<file path="src/rtl/sensors_acquisition.sv">
// Scans five serial greenhouse sensors and publishes one packed 40-bit reading frame atomically.
// Optional build macro SENSOR_RANGE_CHECK_EN rejects readings outside [TEMP_MIN, TEMP_MAX].
module sensors_acquisition #(
  parameter int unsigned BIT_DIV  = 4,
  parameter int unsigned TIMEOUT  = 16,
  parameter logic [7:0]  TEMP_MIN = 8'd0,
  parameter logic [7:0]  TEMP_MAX = 8'd60
) (
  input  logic        clk_i,
  input  logic        rst_i,
  input  logic        start_i,
  input  logic [4:0]  sensor_sd_i,
  output logic [4:0]  sensor_req_o,
  output logic [39:0] sensors_data_o,
  output logic [4:0]  sensors_en_o,
  output logic [4:0]  sensor_err_o,
  output logic        frame_valid_o,
  output logic        busy_o,
  output logic [2:0]  state_dbg_o
);

  // Handshake: start_i is a level request accepted only in IDLE; frame_valid_o is a
  // one-cycle strobe with no back-pressure, and the frame stays on the outputs until the next one.
  typedef enum logic [2:0] {
    S_IDLE    = 3'd0,
    S_REQ     = 3'd1,
    S_WAIT    = 3'd2,
    S_DATA    = 3'd3,
    S_STOP    = 3'd4,
    S_PUBLISH = 3'd5
  } state_t;

  state_t      state, next_state;
  logic [2:0]  k;
  logic [11:0] cnt;
  logic [3:0]  bit_idx;
  logic [7:0]  rx;
  logic [39:0] sh_data, out_data;
  logic [4:0]  sh_en, sh_err, out_en, out_err;
  logic        sd_k;
  logic [11:0] sample_at;
  logic        in_range;
  logic        resolve;
  logic [7:0]  res_byte;
  logic        res_en, res_err;

  assign sd_k = sensor_sd_i[k];
  // cnt is 0 at the start-bit cycle, so bit n (and the stop bit at n=8) sits mid-period here.
  assign sample_at = 12'((32'(bit_idx) + 32'd1) * BIT_DIV + BIT_DIV / 2);

`ifdef SENSOR_RANGE_CHECK_EN
  assign in_range = (rx >= TEMP_MIN) && (rx <= TEMP_MAX);
`else
  logic unused_range_params;
  assign unused_range_params = ^{TEMP_MIN, TEMP_MAX};
  assign in_range = 1'b1;
`endif

  always_ff @(posedge clk_i) begin
    if (rst_i) state <= S_IDLE;
    else       state <= next_state;
  end

  always_comb begin
    next_state   = state;
    sensor_req_o = 5'b00000;
    resolve      = 1'b0;
    res_byte     = 8'h00;
    res_en       = 1'b0;
    res_err      = 1'b0;
    case (state)
      S_IDLE: if (start_i) next_state = S_REQ;
      S_REQ: begin
        sensor_req_o = 5'(5'b00001 << k);
        next_state   = S_WAIT;
      end
      S_WAIT: begin
        if (sd_k) next_state = S_DATA;
        else if (cnt == 12'(TIMEOUT - 1)) resolve = 1'b1;
      end
      S_DATA: if (cnt == sample_at && bit_idx == 4'd7) next_state = S_STOP;
      S_STOP: begin
        if (cnt == sample_at) begin
          resolve = 1'b1;
          if (!sd_k && in_range) begin
            res_byte = rx;
            res_en   = 1'b1;
          end else begin
            res_err  = 1'b1;
          end
        end
      end
      S_PUBLISH: next_state = S_IDLE;
      default:   next_state = S_IDLE;
    endcase
    if (resolve) next_state = (k == 3'd4) ? S_PUBLISH : S_REQ;
  end

  always_ff @(posedge clk_i) begin
    if (rst_i) begin
      k        <= 3'd0;
      cnt      <= 12'd0;
      bit_idx  <= 4'd0;
      rx       <= 8'h00;
      sh_data  <= 40'h0;
      sh_en    <= 5'b0;
      sh_err   <= 5'b0;
      out_data <= 40'h0;
      out_en   <= 5'b0;
      out_err  <= 5'b0;
    end else begin
      case (state)
        S_REQ: cnt <= 12'd0;
        S_WAIT: begin
          cnt     <= sd_k ? 12'd1 : cnt + 12'd1;
          bit_idx <= 4'd0;
        end
        S_DATA: begin
          cnt <= cnt + 12'd1;
          if (cnt == sample_at) begin
            rx      <= {rx[6:0], sd_k};
            bit_idx <= bit_idx + 4'd1;
          end
        end
        S_STOP: cnt <= cnt + 12'd1;
        S_PUBLISH: begin
          out_data <= sh_data;
          out_en   <= sh_en;
          out_err  <= sh_err;
          k        <= 3'd0;
        end
        default: ;
      endcase
      if (resolve) begin
        sh_data[{k, 3'b000} +: 8] <= res_byte;
        sh_en[k]                  <= res_en;
        sh_err[k]                 <= res_err;
        k                         <= k + 3'd1;
      end
    end
  end

  // The shadow frame is shown directly during PUBLISH so the strobe and the new data coincide.
  assign sensors_data_o = (state == S_PUBLISH) ? sh_data : out_data;
  assign sensors_en_o   = (state == S_PUBLISH) ? sh_en   : out_en;
  assign sensor_err_o   = (state == S_PUBLISH) ? sh_err  : out_err;
  assign frame_valid_o  = (state == S_PUBLISH);
  assign busy_o         = (state != S_IDLE) && (state != S_PUBLISH);
  assign state_dbg_o    = state;

endmodule

</file>
<file path="config.mk">
export PLATFORM = ihp-sg13g2
export DESIGN_NAME = sensors_acquisition
export DESIGN_NICKNAME = d
export VERILOG_FILES = /design/src/rtl/sensors_acquisition.sv
export SDC_FILE = /design/constraint.sdc
export NUM_CORES = 1
export LEC_CHECK = 0
export BUFFER_PORTS_ARGS = -buffer_cell sg13g2_buf_2
export CAP_MARGIN = 20
export CORE_MARGIN = 18
export CORE_UTILIZATION = 30
export DETAILED_ROUTE_END_ITERATION = 8
export SLEW_MARGIN = 20
export SYNTH_ARGS = -nofsm -noshare
export SYNTH_HDL_FRONTEND = slang
export SYNTH_SLANG_ARGS = --single-unit
</file>
<file path="constraint.sdc">
create_clock -name clk_i -period 1.37 [get_ports clk_i]
set_input_delay 0.0685 -clock clk_i [delete_from_list [all_inputs] [get_ports clk_i]]
set_output_delay 0.0685 -clock clk_i [all_outputs]
set_load 0.03 [all_outputs]
</file>
==> metrics, run 1 <==
final wirelength 23.3 mm; Yosys top cell by area dfrbpq_1; placed insts 878; Die Width 236 um; DR vias 5058; Die Y-Extent 236 um; WS Path Type flip-flop to flip-flop; Worst-path clk slew 20 ps; IO Count 68; vias in the first global route 5471; fraction of layout cells with a size suffix above 1 28.2%; CTS tree built; critical-path maximum fanout 7; fin. max-slew vios 0; Cell Area, Synth 12000 sq um; critical path launch point type flip-flop; min cycle time layout 1520 ps; Final setup viols 114; Synth cell types 35; Sw Ratio 15.2%; total track usage 5.64%; commonest non-fill, non-tap cell in the layout buf_1; post-synth top area share 53.1%; combinational power share 2.5%; Starting Density 30.6%; critical path's slowest cell dfrbpq_2; arrival time at the worst endpoint 1770 ps; WL Metal2 12.8 mm; Largest stage delay, worst path 190 ps; Row Count 52; worst-margin pin slew 201 ps; Metal3 wire len 10.3 mm; Placeable Area 39200 sq um; fin crit share 111%; Routed Antenna Nets 0; max-fanout violation count 1; fin nets 999; Starting DRT DRC Count 148; Cells after Synth 609; GPL Wtd Cong 0.495; top layer in use Metal4; Die ar. 55600 sq um; # clock sinks 130; Compound-Gate Fraction of Synth Area 4.00%; Vias/cell 5.10; mux contribution to synthesized area 15.7%; worst hold slack 50.0 ps; antenna violations before repair 0; CP Cell Sequence xnor2_1 > mux2_1 > o21ai_1 > nand4_1 > buf_4 > buf_16 > buf_8 > nor4_2 > buf_8 > mux2_1; sequential fraction of the synthesis area 53.1%; drt drc 0; P&R area growth vs syn 46.4%; largest family of logic cells by synthesized area simple AND/OR/NAND/NOR gates; Crit. End Element flip-flop; simple logic cell fraction of the synthesized area 19.0%; Final Core Density 44.8%; P_int 8.70 mW; well tap count 0; DRT Pass-1 Iters 4; Net Switching 1.56 mW; CTS H-Tree Depth 5; relative slew slack 92.0%; Ys Warns 1; Metal4 WL 152 um; Syn Area/Cell 19.7 sq um; Fillers 2252; Seq pwr share 50.3%; VDD IR max 25200 uV; grt total ovfl 0; RSZ-0062 raised after global routing true; Power per Cell Area 585 nW/um^2; CTS Buffer Depth 3; clk_skew 5.66 ps; Tot Pwr 10.3 mW; most frequent cells in the layout 131 x buf_1, 130 x tiehi, 124 x dfrbpq_1; first-pass GRT wire length 35.9 mm; CTS Hold Bufs 0; FMAX 658 MHz; largest net degree at the start of global routing 17; Num CTS Buffers 49; Final Hold Fails 0; Antenna Cells 0; FF+latch count, synth 130; Synth area leaders dfrbpq_1 53%, mux2_1 16%, nor2b_1 8.0%, nand2_1 1.8%, buf_1 1.7%; failing checks max-fanout violations, negative setup slack; xor/xnor share of the synthesized area 1.82%; LEAKAGE 1510 nW; CP bufs+invs 4; post-route insts no fill 991; Critical Path RT 1620 ps; MaxCap Viol Count 0; routed len/inst 23.5 um; Clock Latency Late Sink 370 ps; ys flop type dfrbpq_1; clk root buf buf_8; fin worst setup slack -149 ps; clock share of power 47.2%; DP Wirelength 17.1 mm; Port Buffer Count 67; status finished, violations left; delay-heaviest family, CP buffers and inverters; min-delay worst type input port to flip-flop
-- cell usage after synthesis, types with 12 or more instances --
cell        n
nand4_1    13
a21oi_1    19
o21ai_1    12
inv_1      18
mux2_1    104
buf_4      12
nor2_1     28
buf_1      28
nor2b_1   106
nor3_1     12
dfrbpq_1  130
nand2_1    29
-- worst paths after layout --
kind	from	end	depth (start not counted)	slack, ps
hold reg to reg	rx[0]$_SDFFE_PP0P_	rx[1]$_SDFFE_PP0P_	2	300
hold / removal	start_i	state_dbg_o[0]$_SDFFE_PP0P_	4	50
setup reg to reg	cnt[4]$_SDFFE_PP0P_	sh_data[1]$_SDFFE_PP0P_	10	-150
setup / recovery	cnt[4]$_SDFFE_PP0P_	sh_data[1]$_SDFFE_PP0P_	10	-150
-- power by group through the flow --
stage | combinational (mW) | sequential [mW] | clock, mW
2_1_floorplan | 0.157 | 5.21 | 0
3_3_place_gp | 0.221 | 5.20 | 0
3_5_place_dp | 0.224 | 5.20 | 0
4_1_cts | 0.244 | 5.16 | 4.91
5_1_grt | 0.285 | 5.16 | 5.09
6_report | 0.258 | 5.17 | 4.84
-- layout make-up --
cell class	count	area (sq um)	area share [%]
Timing Repair Buffer	256	3500	20.0
Clock buffer	49	1500	8.57
Sequential cell	130	6380	36.4
Tie cell	130	943	5.38
Clock inverter	2	10.9	0.0621
Multi-Input combinational cell	406	5100	29.1
Inverter	18	103	0.590
-- worst min-delay path: cells and delay by family --
kind / cells / cell delay, ps
buffers and inverters: 1 / 60
and+or+nand+nor: 2 / 190
AOI/OAI and AO/OA: 1 / 70
-- flip-flops by register name, summed over array words and instances, names as in the netlist --
name         cells
bit_idx          4
cnt             12
k                3
out_data        40
out_en           5
out_err          5
rx               8
sh_data         40
sh_en            5
sh_err           5
state_dbg_o      3
-- routing by layer --
| metal | global-route usage, % | up-vias |
|---|---|---|
| Metal1 | - | 2804 |
| Metal2 | 13.7 | 2220 |
| Metal3 | 9.30 | 34 |
| Metal4 | 0 | 0 |
| Metal5 | 0 | - |
-- logic make-up after synthesis --
kind of cell | count (synthesis)
AO/OA/AOI/OAI | 46
other | 1
buffers and inverters | 72
flip-flops | 130
XOR/XNOR | 15
multiplexers | 104
AND/OR/NAND/NOR | 241
-- stage by stage --
step           worst slack (ps)  instance area (sq um)  setup TNS (ps)
2_1_floorplan             -48.4                  13000           -1800
3_3_place_gp              -84.7                  14200           -3060
3_5_place_dp               -157                  14200           -6130
4_1_cts                    -164                  17100           -9270
5_1_grt                    -229                  17500          -19010
6_report                   -149                  17500           -7960
-- repair_timing --
item / 4_1_cts / 5_1_grt
endpoints found under the setup margin: 113 / 130
resized for setup: 149 / 58
setup buffers: 41 / 26
hold endpoints to repair: 0 / 0
pin swaps: 9 / 20
(Power assumes the default switching activity.)
==> run 2, diff against run 1 <==
- clock period: 1.37 -> 1.5 ns (I/O delays scaled with it)
==> metrics, run 2 (synthesis results as in run 1) <==
CP Cell Sequence nand3_1 > buf_1 > xnor2_1 > a21oi_2 > nand4_1 > buf_2 > buf_4 > a21o_2 > buf_8 > mux2_1; r2r setup slk 30 ps (+180 ps); CTS Hold Bufs 0 (unchanged); Crit. End Element flip-flop; largest net degree at the start of global routing 17 (unchanged); clk_skew 18.8 ps (+13.2 ps); min-delay worst type input port to flip-flop; critical-path maximum fanout 8 (+1); Die Width 236 um (unchanged); Worst-path clk slew 20 ps (about the same); Top Registers out_data: 40 flops, sh_data: 40 flops, cnt: 12 flops; fraction of layout cells with a size suffix above 1 20.6% (-7.6 points); CTS tree built; Placeable Area 39200 sq um (unchanged); MaxCap Viol Count 0 (unchanged); Post-DP Area 13900 sq um (-2.3%); drt drc 0 (unchanged); RSZ-0062 raised after global routing true; fin. max-slew vios 0 (unchanged); arrival time at the worst endpoint 1710 ps (-60 ps); LEAKAGE 1530 nW (+1.6%); commonest non-fill, non-tap cell in the layout tiehi; Final setup viols 0 (-100%); relative slew slack 90.6% (-1.4 points); DR vias 4919 (-2.7%); Routed Antenna Nets 0 (unchanged); Clock Latency Late Sink 370 ps (about the same); clk root buf buf_8; vias in the first global route 5296 (-3.2%); antenna violations before repair 0 (unchanged); delay-heaviest family, CP buffers and inverters; max-fanout violation count 1 (unchanged); well tap count 0 (unchanged); min cycle time layout 1470 ps (-51.0 ps); Vias/cell 5.22 (+2.2%); CP bufs+invs 4 (unchanged); Largest stage delay, worst path 190 ps (about the same); first-pass GRT wire length 34.7 mm (-3.3%); Port Buffer Count 67 (unchanged); critical path's slowest cell dfrbpq_2; final wirelength 22.8 mm (-1.9%); fin nets 951 (-4.8%); post-route insts no fill 943 (-4.8%); worst-margin pin slew 236 ps (+35.2 ps); r2r endpoint sh_data[3]$_SDFFE_PP0P_; placed insts 853 (-2.8%); Critical Path RT 1740 ps (+120 ps); Worst R2R Path Depth 10 (unchanged); TNS Setup 0 ps (+7960 ps); Hold EP state_dbg_o[0]$_SDFFE_PP0P_; DP Wirelength 16.8 mm (-1.3%); # clock sinks 130 (unchanged); GPL Wtd Cong 0.491 (-0.91%); DRT Pass-1 Iters 4 (unchanged); CTS Buffer Depth 3 (unchanged); Design Area, Final 16700 sq um (-4.5%); failing checks max-fanout violations; IO Count 68 (unchanged); CTS H-Tree Depth 5 (unchanged); Starting Density 30.6% (unchanged); most frequent cells in the layout 130 x tiehi, 126 x dfrbpq_1, 105 x nor2b_1; grt total ovfl 0 (unchanged); WS Path Type flip-flop to flip-flop; critical path launch point type flip-flop; fin crit share 97.8% (-13 points); Starting DRT DRC Count 150 (+1.4%); Die Y-Extent 236 um (unchanged); total track usage 5.46% (-0.18 points); HP Start start_i; Row Count 52 (unchanged); FF-to-FF Start bit_idx[2]$_SDFFE_PP0P_; FMAX 681 MHz (+3.5%); routed len/inst 24.2 um (+3.1%); Final Core Density 42.8% (-2.0 points); P&R area growth vs syn 39.8%; status finished, violations left; Power per Cell Area 561 nW/um^2 (-4.2%); Num CTS Buffers 49 (unchanged); VDD IR max 23200 uV (-8.0%); Antenna Cells 0 (unchanged); Die ar. 55600 sq um (unchanged); Hold Path Cell Cnt 4 (unchanged); Final Hold Fails 0 (unchanged)
## run 2: cell count changes in the layout (fill, tap and decap cells not counted), moves of 5 or more
cell,before,now
mux2_1,57,93
mux2_2,47,11
buf_1,131,99
nand2_1,18,28
nand2_2,12,2
a21oi_1,9,17
a21oi_2,12,4
buf_2,36,30
nor2_1,22,28
nor2_2,7,1
buf_16,25,20
## run 2: metrics by stage
step / setup slack, ps / hold WS [ps] / power, mW
2_1_floorplan: 32.8 / 273 / 4.90
3_3_place_gp: 43.5 / 284 / 4.95
3_5_place_dp: 13.6 / 288 / 4.96
4_1_cts: 6.48 / 21.1 / 9.43
5_1_grt: -106 / 4.01 / 9.64
6_report: 32.3 / 52.7 / 9.39
## run 2: worst register-to-register path, delay by kind of cell, from the launching register on
family          cells  stage delay (ps)
buf+inv             4              400
compound gates      2              260
simple gates        2              230
flops               1              190
mux                 1              130
xor+xnor            1              120
## run 2: layout make-up
class                      count  area, sq um
fill                        2334        22400
clock buffer                  49         1500
clock inverter                 2         10.9
inverter                      18         98.0
timing repair buffer         208         2900
multi-input combinational    406         4920
tie                          130          943
sequential                   130         6380
## run 2: worst max-delay path by stage
stage,depth (start not counted),start,slack [ps],end
after floorplan,9,state_dbg_o[1]$_SDFFE_PP0P_,30,sh_data[0]$_SDFFE_PP0P_
after global placement,8,k[0]$_SDFFE_PP0P_,40,sh_data[13]$_SDFFE_PP0P_
after detailed placement,8,bit_idx[2]$_SDFFE_PP0P_,10,sh_data[13]$_SDFFE_PP0P_
after CTS,7,state_dbg_o[0]$_SDFFE_PP0P_,6,sensors_data_o[37]
after global routing,10,bit_idx[2]$_SDFFE_PP0P_,-110,sh_data[0]$_SDFFE_PP0P_
final,10,bit_idx[2]$_SDFFE_PP0P_,30,sh_data[3]$_SDFFE_PP0P_
## run 2: what timing repair did
item,4_1_cts,5_1_grt
endpoints found under the setup margin,76,112
cloned,0,0
pin swaps,3,3
gates resized for setup,50,108
setup buffers,12,28
## run 2: metal layers
layer / up-vias / track usage (%) / routed length, um
Metal2: 2166 / 12.9 / 12300
Metal4: 0 / 0 / 330
Metal5: - / 0 / 0
Metal1: 2711 / - / -
Metal3: 42 / 9.27 / 10200
## run 2: report_power, final
part	switching [mW]	internal, mW
combinational	0.151	0.0647
clock	1.30	3.16
sequential	0.00543	4.71
==> run 3, diff against run 2 <==
--- a/config.mk
+++ b/config.mk
@@ -6,9 +6,9 @@
 export NUM_CORES = 1
 export LEC_CHECK = 0
-export BUFFER_PORTS_ARGS = -buffer_cell sg13g2_buf_2
 export CAP_MARGIN = 20
 export CORE_MARGIN = 18
 export CORE_UTILIZATION = 30
 export DETAILED_ROUTE_END_ITERATION = 8
+export DONT_BUFFER_PORTS = 1
 export SLEW_MARGIN = 20
 export SYNTH_ARGS = -nofsm -noshare
==> constraint.sdc (replaced) <==
create_clock -name clk_i -period 1.5 [get_ports clk_i]
set_input_delay 0.3 -clock clk_i [delete_from_list [all_inputs] [get_ports clk_i]]
set_output_delay 0.3 -clock clk_i [all_outputs]
set_load 0.03 [all_outputs]
==> metrics, run 3 (synthesis results as in run 1) <==
failing checks negative hold slack, max-fanout violations, negative setup slack; critical-path maximum fanout 5 (-3); worst hold slack -8.71 ps (-61.4 ps); Fillers 2373 (+1.7%); Starting DRT DRC Count 186 (+24%); WS Path Type flip-flop to flip-flop; Worst-path clk slew 20 ps (about the same); fin worst setup slack -13.9 ps (-46.2 ps); Die Y-Extent 236 um (unchanged); IO Count 68 (unchanged); critical path launch point type flip-flop; GPL Wtd Cong 0.489 (-0.31%); Metal4 WL 252 um (-24%); antenna violations before repair 0 (unchanged); relative slew slack 88.3% (-2.2 points); max-fanout violation count 1 (unchanged); commonest non-fill, non-tap cell in the layout tiehi; Port Buffer Count 0 (-100%); Row Count 52 (unchanged); Power per Cell Area 608 nW/um^2 (+8.4%); Placeable Area 39200 sq um (unchanged); Top Registers out_data: 40 flops, sh_data: 40 flops, cnt: 12 flops; total track usage 5.51% (+0.045 points); well tap count 0 (unchanged); Final Hold Fails 7 (+7); WL Metal2 12.1 mm (-1.3%); CTS H-Tree Depth 5 (unchanged); vias in the first global route 4993 (-5.7%); Routed Antenna Nets 0 (unchanged); first-pass GRT wire length 34.6 mm (-0.35%); area used by multi-input combinational logic 5020 sq um (+2.1%); CTS Hold Bufs 0 (unchanged); final wirelength 22.6 mm (-1.2%); largest net degree at the start of global routing 143 (+126); Hold EP out_data[0]$_SDFF_PP0_; post-route insts no fill 839 (-11%); r2r setup slk -10 ps (-50 ps); LEAKAGE 1590 nW (+4.1%); HP Start rst_i; worst-margin pin slew 292 ps (+56.0 ps); Die Width 236 um (unchanged); grt total ovfl 0 (unchanged); r2r endpoint sh_data[37]$_SDFFE_PP0P_; FF-to-FF Start bit_idx[2]$_SDFFE_PP0P_; routed len/inst 26.9 um (+11%); clk_skew 6.79 ps (-12.0 ps); fraction of layout cells with a size suffix above 1 23.1% (+2.6 points); CTS tree built; min cycle time layout 1510 ps (+46.2 ps); MaxCap Viol Count 0 (unchanged); CTS Buffer Depth 3 (unchanged); VDD IR max 5850 uV (-75%); fin crit share 101% (+3.1 points); Tot Pwr 9.36 mW (-0.38%); DP Wirelength 15.9 mm (-5.5%); Final Core Density 39.3% (-3.5 points); Critical Path RT 1750 ps (about the same); clk root buf buf_8; most frequent cells in the layout 130 x tiehi, 120 x dfrbpq_1, 103 x nor2b_1; # clock sinks 130 (unchanged); P&R area growth vs syn 28.5%; drt drc 0 (unchanged); Die ar. 55600 sq um (unchanged); Crit. End Element flip-flop; register area 6390 sq um (+0.17%); Antenna Cells 0 (unchanged); Worst R2R Path Depth 9 (-1); arrival time at the worst endpoint 1760 ps (+50 ps); Metal3 wire len 10.2 mm (-0.21%); Final setup viols 6 (+6); status finished, violations left; Num CTS Buffers 49 (unchanged); Clock Latency Late Sink 370 ps (about the same); RSZ-0062 raised after global routing true; fin. max-slew vios 0 (unchanged); DRT Pass-1 Iters 4 (unchanged); FMAX 661 MHz (-3.1%); Vias/cell 5.51 (+5.6%); dpl ws -1.81 ps (-15.4 ps); placed insts 768 (-10%); DR vias 4622 (-6.0%); min-delay worst type input port to flip-flop; fin nets 847 (-11%); Hold Path Cell Cnt 1 (-3); Starting Density 30.6% (unchanged)
## run 3: metrics by stage
| stage | cell area, sq um | setup TNS [ps] |
|---|---|---|
| finish | 15400 | -45.4 |
| global placement | 13200 | -7.10 |
| CTS | 15200 | -1190 |
| floorplan | 12900 | 0 |
| detailed placement | 13200 | -4.09 |
| global route | 15400 | -5290 |
## run 3: per-layer routing
layer / share of wire [%] / track usage [%]
Metal5: 0 / 0
Metal4: 1.1 / 0
Metal3: 45 / 9.21
Metal2: 54 / 13.2
## run 3: critical path, cell delays in order, from the launching register on
cell and delay, ps:
dfrbpq_2 190, xnor2_1 110, mux2_1 180, o21ai_1 130, nand4_1 120, buf_4 130, buf_16 80, nor4_2 220
buf_8 140, mux2_1 90
## run 3: where the power goes
group / total (mW) / switching (mW) / internal (mW)
logic: 0.171 / 0.118 / 0.0526
registers: 4.72 / 0.00502 / 4.71
clock network: 4.47 / 1.31 / 3.16
total: 9.36 / 1.43 / 7.93
## run 3: worst max path at each step
stage | start | endpoint | slack (ps) | cells past startpoint
after CTS | state_dbg_o[1]$_SDFFE_PP0P_ | sensors_data_o[35] | -40 | 6
after global routing | cnt[4]$_SDFFE_PP0P_ | sh_data[37]$_SDFFE_PP0P_ | -100 | 9
after global placement | sensor_sd_i[0] | sh_en[3]$_SDFFE_PP0P_ | -4 | 8
final | bit_idx[2]$_SDFFE_PP0P_ | sh_data[37]$_SDFFE_PP0P_ | -10 | 9
after floorplan | state_dbg_o[0]$_SDFFE_PP0P_ | sensor_err_o[0] | 7 | 6
after detailed placement | bit_idx[2]$_SDFFE_PP0P_ | sh_data[29]$_SDFFE_PP0P_ | -2 | 9
## run 3: area by class of cell
cell class                      instances  area share [%]
Sequential cell                       130            41.5
Clock buffer                           49            9.77
Clock inverter                          2          0.0707
Timing Repair Buffer                  104            9.26
Multi-Input combinational cell        406            32.6
Inverter                               18           0.648
Tie cell                              130            6.13
## run 3: repair_timing
| action | 4_1_cts | 5_1_grt |
|---|---|---|
| setup buffers | 11 | 10 |
| setup endpoints to repair | 65 | 117 |
| pin swaps | 5 | 6 |
| hold endpoints to repair | 0 | 0 |
| resized for setup | 97 | 28 |
